## src/rtl/dp_pkg.sv

```systemverilog
// Shared encodings for the parametrised single-bus datapath: bus-source offsets,
// load-strobe bit positions, branch condition codes and memory FSM states.
package dp_pkg;

    // Special bus sources sit directly above the last general register.
    localparam int SRC_HI     = 0;
    localparam int SRC_LO     = 1;
    localparam int SRC_ZHI    = 2;
    localparam int SRC_ZLO    = 3;
    localparam int SRC_PC     = 4;
    localparam int SRC_MDR    = 5;
    localparam int SRC_INPORT = 6;
    localparam int SRC_CEXT   = 7;

    localparam int LD_Z   = 0;
    localparam int LD_HI  = 1;
    localparam int LD_LO  = 2;
    localparam int LD_Y   = 3;
    localparam int LD_PC  = 4;
    localparam int LD_MAR = 5;
    localparam int LD_MDR = 6;
    localparam int LD_OUT = 7;
    localparam int LD_IR  = 8;

    localparam int IR_COND_LSB = 19;

    typedef enum logic [1:0] {
        COND_ZERO    = 2'b00,
        COND_NONZERO = 2'b01,
        COND_POS     = 2'b10,
        COND_NEG     = 2'b11
    } cond_e;

    typedef enum logic [1:0] {
        MEM_IDLE = 2'b00,
        MEM_REQ  = 2'b01,
        MEM_DONE = 2'b10,
        MEM_ERR  = 2'b11
    } mem_state_e;

    function automatic logic cond_met(input cond_e c, input logic is_zero, input logic is_neg);
        case (c)
            COND_ZERO:    return is_zero;
            COND_NONZERO: return !is_zero;
            COND_POS:     return !is_neg;
            COND_NEG:     return is_neg;
            default:      return 1'b0;
        endcase
    endfunction

endpackage

```

## src/rtl/dp_mem_if.sv

```systemverilog
// Handshaked memory port: owns MAR/MDR and runs one request at a time with an
// ack timeout that raises a sticky error.
module dp_mem_if
    import dp_pkg::*;
#(
    parameter int DATA_W      = 32,
    parameter int ADDR_W      = 9,
    parameter int MEM_TIMEOUT = 15
) (
    input  logic              clk,
    input  logic              clr,
    input  logic              mem_rd,
    input  logic              mem_wr,
    input  logic              ld_mar,
    input  logic              ld_mdr,
    input  logic [DATA_W-1:0] bus_in,
    input  logic [DATA_W-1:0] mem_rdata,
    input  logic              mem_ack,
    output logic              mem_req,
    output logic              mem_we,
    output logic [ADDR_W-1:0] mem_addr,
    output logic [DATA_W-1:0] mem_wdata,
    output logic              busy,
    output logic              mem_err
);

    localparam int TMO_W = $clog2(MEM_TIMEOUT + 1);
    localparam logic [TMO_W-1:0] TMO_LAST = TMO_W'(MEM_TIMEOUT - 1);

    mem_state_e        state_q, state_d;
    logic [TMO_W-1:0]  tmo_q, tmo_d;
    logic              we_q, we_d;
    logic              err_q, err_d;
    logic [ADDR_W-1:0] mar_q, mar_d;
    logic [DATA_W-1:0] mdr_q, mdr_d;

    always_comb begin
        state_d = state_q;
        tmo_d   = tmo_q;
        we_d    = we_q;
        err_d   = err_q;
        mar_d   = mar_q;
        mdr_d   = mdr_q;

        case (state_q)
            MEM_IDLE: begin
                if (mem_rd && mem_wr) begin
                    err_d = 1'b1;
                end else if (mem_rd ^ mem_wr) begin
                    state_d = MEM_REQ;
                    we_d    = mem_wr;
                    err_d   = 1'b0;
                    tmo_d   = '0;
                end
            end
            MEM_REQ: begin
                // An ack on the final allowed cycle still completes normally.
                if (mem_ack) begin
                    state_d = MEM_DONE;
                    if (!we_q) begin
                        mdr_d = mem_rdata;
                    end
                end else if (tmo_q == TMO_LAST) begin
                    state_d = MEM_ERR;
                    err_d   = 1'b1;
                end else begin
                    tmo_d = tmo_q + 1'b1;
                end
            end
            MEM_DONE: state_d = MEM_IDLE;
            MEM_ERR:  state_d = MEM_IDLE;
            default:  state_d = MEM_IDLE;
        endcase

        // Address and write data are frozen while a request is outstanding.
        if (state_q != MEM_REQ) begin
            if (ld_mar) begin
                mar_d = bus_in[ADDR_W-1:0];
            end
            if (ld_mdr) begin
                mdr_d = bus_in;
            end
        end
    end

    always_ff @(posedge clk or negedge clr) begin
        if (!clr) begin
            state_q <= MEM_IDLE;
            tmo_q   <= '0;
            we_q    <= 1'b0;
            err_q   <= 1'b0;
            mar_q   <= '0;
            mdr_q   <= '0;
        end else begin
            state_q <= state_d;
            tmo_q   <= tmo_d;
            we_q    <= we_d;
            err_q   <= err_d;
            mar_q   <= mar_d;
            mdr_q   <= mdr_d;
        end
    end

    assign mem_req   = (state_q == MEM_REQ);
    assign busy      = (state_q == MEM_REQ);
    assign mem_we    = (state_q == MEM_REQ) && we_q;
    assign mem_addr  = mar_q;
    assign mem_wdata = mdr_q;
    assign mem_err   = err_q;

endmodule

```

## src/rtl/param_bus_datapath.sv

```systemverilog
// Single-bus datapath: general register file, HI/LO/Y/Z/PC/IR, ports and CON flag,
// with the memory interface delegated to dp_mem_if.
module param_bus_datapath
    import dp_pkg::*;
#(
    parameter int DATA_W      = 32,
    parameter int NUM_REGS    = 16,
    parameter int ADDR_W      = 9,
    parameter int PC_STEP     = 1,
    parameter int MEM_TIMEOUT = 15
) (
    input  logic                clk,
    input  logic                clr,
    input  logic [5:0]          src_sel,
    input  logic [NUM_REGS-1:0] reg_ld,
    input  logic [8:0]          ld_ctl,
    input  logic                inc_pc,
    input  logic                ba_out,
    input  logic                con_in,
    input  logic                mem_rd,
    input  logic                mem_wr,
    output logic                mem_req,
    output logic                mem_we,
    output logic [ADDR_W-1:0]   mem_addr,
    output logic [DATA_W-1:0]   mem_wdata,
    input  logic [DATA_W-1:0]   mem_rdata,
    input  logic                mem_ack,
    output logic [DATA_W-1:0]   alu_y,
    input  logic [DATA_W-1:0]   alu_zhi,
    input  logic [DATA_W-1:0]   alu_zlo,
    input  logic [DATA_W-1:0]   c_ext,
    input  logic [DATA_W-1:0]   in_port,
    output logic [DATA_W-1:0]   out_port,
    output logic [DATA_W-1:0]   bus,
    output logic [DATA_W-1:0]   ir,
    output logic                con,
    output logic                busy,
    output logic                mem_err
);

    localparam int RSEL_W = $clog2(NUM_REGS);
    localparam logic [5:0] SRC_BASE = 6'(NUM_REGS);

    logic [DATA_W-1:0] regs_q [NUM_REGS];
    logic [DATA_W-1:0] regs_d [NUM_REGS];
    logic [DATA_W-1:0] hi_q, hi_d;
    logic [DATA_W-1:0] lo_q, lo_d;
    logic [DATA_W-1:0] y_q, y_d;
    logic [DATA_W-1:0] zhi_q, zhi_d;
    logic [DATA_W-1:0] zlo_q, zlo_d;
    logic [DATA_W-1:0] pc_q, pc_d;
    logic [DATA_W-1:0] ir_q, ir_d;
    logic [DATA_W-1:0] out_q, out_d;
    logic [DATA_W-1:0] inport_q, inport_d;
    logic              con_q, con_d;

    logic [DATA_W-1:0] bus_val;
    logic [DATA_W-1:0] mdr_val;
    logic [5:0]        src_ofs;

    always_comb begin
        bus_val = '0;
        src_ofs = src_sel - SRC_BASE;
        if (src_sel < SRC_BASE) begin
            if (!(ba_out && src_sel == 6'd0)) begin
                bus_val = regs_q[src_sel[RSEL_W-1:0]];
            end
        end else begin
            case (src_ofs)
                6'(SRC_HI):     bus_val = hi_q;
                6'(SRC_LO):     bus_val = lo_q;
                6'(SRC_ZHI):    bus_val = zhi_q;
                6'(SRC_ZLO):    bus_val = zlo_q;
                6'(SRC_PC):     bus_val = pc_q;
                6'(SRC_MDR):    bus_val = mdr_val;
                6'(SRC_INPORT): bus_val = inport_q;
                6'(SRC_CEXT):   bus_val = c_ext;
                default:        bus_val = '0;
            endcase
        end
    end

    always_comb begin
        for (int i = 0; i < NUM_REGS; i++) begin
            regs_d[i] = reg_ld[i] ? bus_val : regs_q[i];
        end
    end

    always_comb begin
        hi_d     = ld_ctl[LD_HI]  ? bus_val : hi_q;
        lo_d     = ld_ctl[LD_LO]  ? bus_val : lo_q;
        y_d      = ld_ctl[LD_Y]   ? bus_val : y_q;
        ir_d     = ld_ctl[LD_IR]  ? bus_val : ir_q;
        out_d    = ld_ctl[LD_OUT] ? bus_val : out_q;
        zhi_d    = ld_ctl[LD_Z]   ? alu_zhi : zhi_q;
        zlo_d    = ld_ctl[LD_Z]   ? alu_zlo : zlo_q;
        inport_d = in_port;

        pc_d = pc_q;
        if (ld_ctl[LD_PC]) begin
            pc_d = bus_val;
        end else if (inc_pc) begin
            pc_d = pc_q + DATA_W'(PC_STEP);
        end

        // The condition field is taken from the IR as it stood before this edge.
        con_d = con_q;
        if (con_in) begin
            con_d = cond_met(cond_e'(ir_q[IR_COND_LSB +: 2]), bus_val == '0, bus_val[DATA_W-1]);
        end
    end

    always_ff @(posedge clk or negedge clr) begin
        if (!clr) begin
            regs_q   <= '{default: '0};
            hi_q     <= '0;
            lo_q     <= '0;
            y_q      <= '0;
            zhi_q    <= '0;
            zlo_q    <= '0;
            pc_q     <= '0;
            ir_q     <= '0;
            out_q    <= '0;
            inport_q <= '0;
            con_q    <= 1'b0;
        end else begin
            regs_q   <= regs_d;
            hi_q     <= hi_d;
            lo_q     <= lo_d;
            y_q      <= y_d;
            zhi_q    <= zhi_d;
            zlo_q    <= zlo_d;
            pc_q     <= pc_d;
            ir_q     <= ir_d;
            out_q    <= out_d;
            inport_q <= inport_d;
            con_q    <= con_d;
        end
    end

    dp_mem_if #(
        .DATA_W      (DATA_W),
        .ADDR_W      (ADDR_W),
        .MEM_TIMEOUT (MEM_TIMEOUT)
    ) u_mem_if (
        .clk       (clk),
        .clr       (clr),
        .mem_rd    (mem_rd),
        .mem_wr    (mem_wr),
        .ld_mar    (ld_ctl[LD_MAR]),
        .ld_mdr    (ld_ctl[LD_MDR]),
        .bus_in    (bus_val),
        .mem_rdata (mem_rdata),
        .mem_ack   (mem_ack),
        .mem_req   (mem_req),
        .mem_we    (mem_we),
        .mem_addr  (mem_addr),
        .mem_wdata (mdr_val),
        .busy      (busy),
        .mem_err   (mem_err)
    );

    assign mem_wdata = mdr_val;
    assign bus       = bus_val;
    assign ir        = ir_q;
    assign alu_y     = y_q;
    assign out_port  = out_q;
    assign con       = con_q;

endmodule

```

## config.mk

```make
export PLATFORM = asap7
export DESIGN_NAME = param_bus_datapath
export DESIGN_NICKNAME = d
export VERILOG_FILES = /design/src/rtl/dp_pkg.sv /design/src/rtl/dp_mem_if.sv /design/src/rtl/param_bus_datapath.sv
export SDC_FILE = /design/constraint.sdc
export NUM_CORES = 2
export LEC_CHECK = 0
export BUFFER_PORTS_ARGS = -buffer_cell BUFx4_ASAP7_75t_R
export CAP_MARGIN = 20
export CORE_AREA = 1 1 33.4 33.6
export CORNER = WC
export DETAILED_ROUTE_END_ITERATION = 8
export DIE_AREA = 0 0 34.4 34.6
export GPL_TIMING_DRIVEN = 1
export PLACE_DENSITY = 0.82
export SKIP_CTS_REPAIR_TIMING = 1
export SYNTH_ARGS = -nofsm -noshare
export SYNTH_HDL_FRONTEND = slang
export SYNTH_SLANG_ARGS = --single-unit
```

## constraint.sdc

```tcl
# times in ps, capacitances in fF
create_clock -name clk -period 872 [get_ports clk]
set_clock_uncertainty 15 [all_clocks]
set_input_delay 43.6 -clock clk [delete_from_list [all_inputs] [get_ports clk]]
set_output_delay 43.6 -clock clk [all_outputs]
set_load 2 [all_outputs]
```

==> flow_metrics.py <==
metrics = {
    "place": {
        "portBuffers": 372,
        "dpl.cell_count": 5612,
        "dp_hpwl_mm": 12.38,
        "place.gp.congestion": 0.6390,
        "place_worst_setup_slack_ps": 69.81,
    },
    "power_and_ir_drop": {
        "p_clk_share_pct": 28.5,
        "static-leakage-power_nw": 6973,
        "vdd_drop_max_mv": 2.913,
        "switching_share_pct": 33.03,
        "powerDensity_nw_per_um2": 3073,
        "combinationalPowerShare_pct": 30.4,
        "switchingPower_mw": 0.7754,
        "p_seq_share_pct": 41.0,
        "cell_internal_pwr_mw": 1.566,
    },
    "global_routing": {
        "grt_pass1_wl_mm": 25.00,
        "groute.usage.overall_pct": 17.09,
        "grt_start_max_net_pins": 85,
        "vias_in_the_first_global_route": 40110,
        "grt_overflow": 0,
    },
    "setup_path": {
        "worst_ep_required_time_ps": 813,
        "critPathKind": "input port to primary output",
        "cp-end-kind": "primary output",
        "start_kind": "input port",
        "critPathArrivalTime_ps": 738,
        "worst_path_fanout_max": 57,
        "ff2ff_setup_slack_ps": 80,
    },
    "floorplanning": {
        "core_area_um2": 1048,
        "initial_core_util_pct": 60.40,
        "die_span_y_um": 34.60,
        "rows": 120,
        "die_width_um": 34.40,
        "top_level_ports": 373,
        "fp.dieArea_um2": 1190,
    },
    "run_status": {
        "run_status": "complete, no violations",
    },
    "layout": {
        "area_occupied_by_multi_input_gates_um2": 261.5,
        "fillerInstances": 4728,
        "final_cell_count_no_fill": 6274,
        "area_delta_synth_final_pct": 20.71,
        "register_area_um2": 322.2,
        "proportion_of_layout_cells_with_a_drive_suffix_above_1_pct": 37.08,
        "diodes": 0,
        "layout.nets": 6140,
    },
    "timing": {
        "hold_violation_count_in_the_final_report": 0,
        "fin_crit_ps": 797.0,
        "unrepaired_setup_endpoints_after_global_routing": "no",
        "slew_headroom_pct": 16.51,
        "finalMaxSlewViolations": 0,
        "setup-tns-final_ps": 0,
        "worst_slew_pin_slew_ps": 267.2,
        "post-route-worst-setup-slack_ps": 74.96,
        "fin_crit_sh_pct": 91.40,
        "fmaxAchievable_mhz": 1255,
        "report.final.setup_viol": 0,
    },
    "synthesis": {
        "proportion_of_register_bits_with_asynchronous_set_or_reset_after_synthesis_pct": 100.0,
        "synth_sequential_area_ratio_pct": 50.91,
        "synth_top_flop_cell": "DFFASRHQNx1",
        "ys_ff_latch": 850,
        "synthesis.area_per_instance_um2": 0.1473,
        "synth_warnings": 1,
        "synth_cell_types": 44,
        "syn_inst": 4296,
        "syn_area_um2": 633.0,
    },
    "route": {
        "detail_route.iter0.violations": 1694,
        "dr.pass1.iters": 6,
        "routed_via_density": 8.122,
        "drt_drc_violations_left": 0,
        "detail_route.wirelength_mm": 19.31,
        "num_vias": 50960,
        "post_drt_wl_per_cell_um": 3.078,
        "drtAntennaViolNets": 0,
    },
    "clocking": {
        "worst_skew_pair.late_latency_ps": 156,
        "clock-sinks": 850,
        "clockRootBuffer": "BUFx8",
        "tritoncts_clock_tree": "built",
        "cts_htree_levels": 2,
        "max-clock-path-buffers": 3,
        "numCtsBuffers": 47,
        "clkSlewWorstSetupHoldPaths_ps": 23,
    },
    "job": {
        "max-cap-violations": 0,
    },
    "hold_path": {
        "worstHoldPathType": "input port to register",
    },
}
==> cell usage after synthesis, drive strengths merged (3+ instances only) <==
cell | n | area share [%]
AO21 | 203 | 2.8
BUF | 358 | 4.4
OA211 | 130 | 2.4
NAND3 | 3 | 0.076
OA22 | 15 | 0.35
OAI22 | 58 | 1.3
OA221 | 7 | 0.26
AO31 | 3 | 0.11
NAND2 | 862 | 12
OR2 | 25 | 0.35
AO221 | 33 | 0.76
INV | 483 | 3.3
OR4 | 46 | 0.74
OAI21 | 29 | 0.53
AOI211 | 11 | 0.30
NOR2 | 105 | 1.5
OR5 | 14 | 0.26
AO33 | 10 | 0.23
OA21 | 733 | 12
AND4 | 8 | 0.13
DFFASRHQN | 850 | 51
AO222 | 7 | 0.19
AND3 | 32 | 0.44
AND2 | 52 | 0.74
AOI21 | 7 | 0.13
AND5 | 4 | 0.074
NOR3 | 4 | 0.10
XOR2 | 10 | 0.25
AOI221 | 13 | 0.42
OR3 | 73 | 1.0
AO22 | 34 | 0.70
XNOR2 | 8 | 0.20
AO32 | 64 | 1.2
==> through the flow <==
stage | power (mW) | hold WS, ps | util, % | area (um^2)
2_1_floorplan | 1.421 | 0.3522 | - | 670.1
3_3_place_gp | 1.603 | 45.86 | 67.00 | 702.1
3_5_place_dp | 1.611 | 46.69 | 67.00 | 702.1
4_1_cts | 2.260 | -120.9 | 68.86 | 721.6
5_1_grt | 2.392 | 0.07279 | 72.91 | 764.1
6_report | 2.348 | 4.890 | 72.91 | 764.1
==> path summary, 6_finish.rpt <==
kind,to,cells after the start,start
min in group asynchronous,regs_q[142],5,clr
max in group asynchronous,regs_q[349],7,clr
worst max-delay path,bus[4],10,src_sel[1]
worst max register to register,pc_q[31],9,pc_q[2]
worst min register to register,regs_q[183],2,regs_q[183]
worst min-delay path,regs_q[348],4,reg_ld[5]
==> worst max-delay path, stage by stage <==
cell and delay [ps]:
BUFx12f 38, INVx5 69, AND2x2 85, BUFx2 101, AO32x1 54, AO21x1 24, OA211x2 78, NOR2x1 39
INVx1 101, BUFx4 84
==> sequential cells by signal, indices dropped and copies added (netlist names), 32 cells and up <==
register	count
u_mem_if.mem_wdata	32
hi_q	32
pc_q	32
inport_q	32
out_port	32
zlo_q	32
zhi_q	32
regs_q	512
ir	32
lo_q	32
alu_y	32
==> layout by cell type (no fill, tap or decap), types with 10 or more instances in the layout <==
cell	Yosys	routed
OA22x2	15	15
INVx2	4	16
TIEHIx1	1	850
BUFx5	0	10
NOR2x1	104	104
OA211x2	130	130
AO33x2	10	10
OR5x1	13	13
BUFx2	304	706
AO221x1	33	33
BUFx8	0	14
NAND2x1	861	861
INVx3	0	11
OA21x2	733	733
BUFx3	38	10
AOI211x1	11	11
BUFx16f	0	44
BUFx6f	9	13
AOI221x1	13	13
OR2x2	25	25
AO21x1	203	203
AO32x1	64	64
OAI21x1	29	29
BUFx4	0	369
DFFASRHQNx1	850	850
XOR2x2	10	10
INVx1	479	458
OR3x1	73	73
OAI22x1	58	58
AO22x1	34	34
OR4x1	46	46
AND2x2	50	50
AND3x1	32	32
==> area by class of cell <==
class                           count  area share (%)
Clock buffer                       69           2.362
Clock inverter                     12          0.1870
Inverter                          483           2.834
Multi-Input combinational cell   2604           34.22
Sequential cell                   850           42.17
Tap cell                          301           1.149
Tie cell                          850           4.866
Timing Repair Buffer             1105           12.21
==> cells by family after synthesis <==
kind of cell    after synthesis  share of synthesized area, %
other cells                   1                      0.006910
flops                       850                         50.91
xor+xnor                     18                        0.4561
simple gates               1228                         17.30
buf+inv                     841                         7.779
compound gates             1358                         23.55
==> layer usage <==
metal | wire, um | part of all wire, % | global-route usage, % | vias up
M6 | 19 | 0.098 | 0.005133 | 9
M3 | 9457 | 49 | 34.53 | 6089
M5 | 1145 | 5.9 | 5.128 | 37
M4 | 3763 | 19 | 6.506 | 837
M7 | 37 | 0.19 | 0.2101 | -
M2 | 4886 | 25 | 38.35 | 27300
M1 | - | - | - | 16690
==> power groups by stage <==
stage / sequential (mW) / combinational [mW] / clock, mW
finish: 0.963 / 0.715 / 0.670
global route: 0.968 / 0.736 / 0.688
CTS: 0.960 / 0.641 / 0.659
detailed placement: 0.973 / 0.638 / 0
global placement: 0.972 / 0.631 / 0
floorplan: 0.961 / 0.460 / 0
Note: power is estimated with default switching activity, not from simulation.
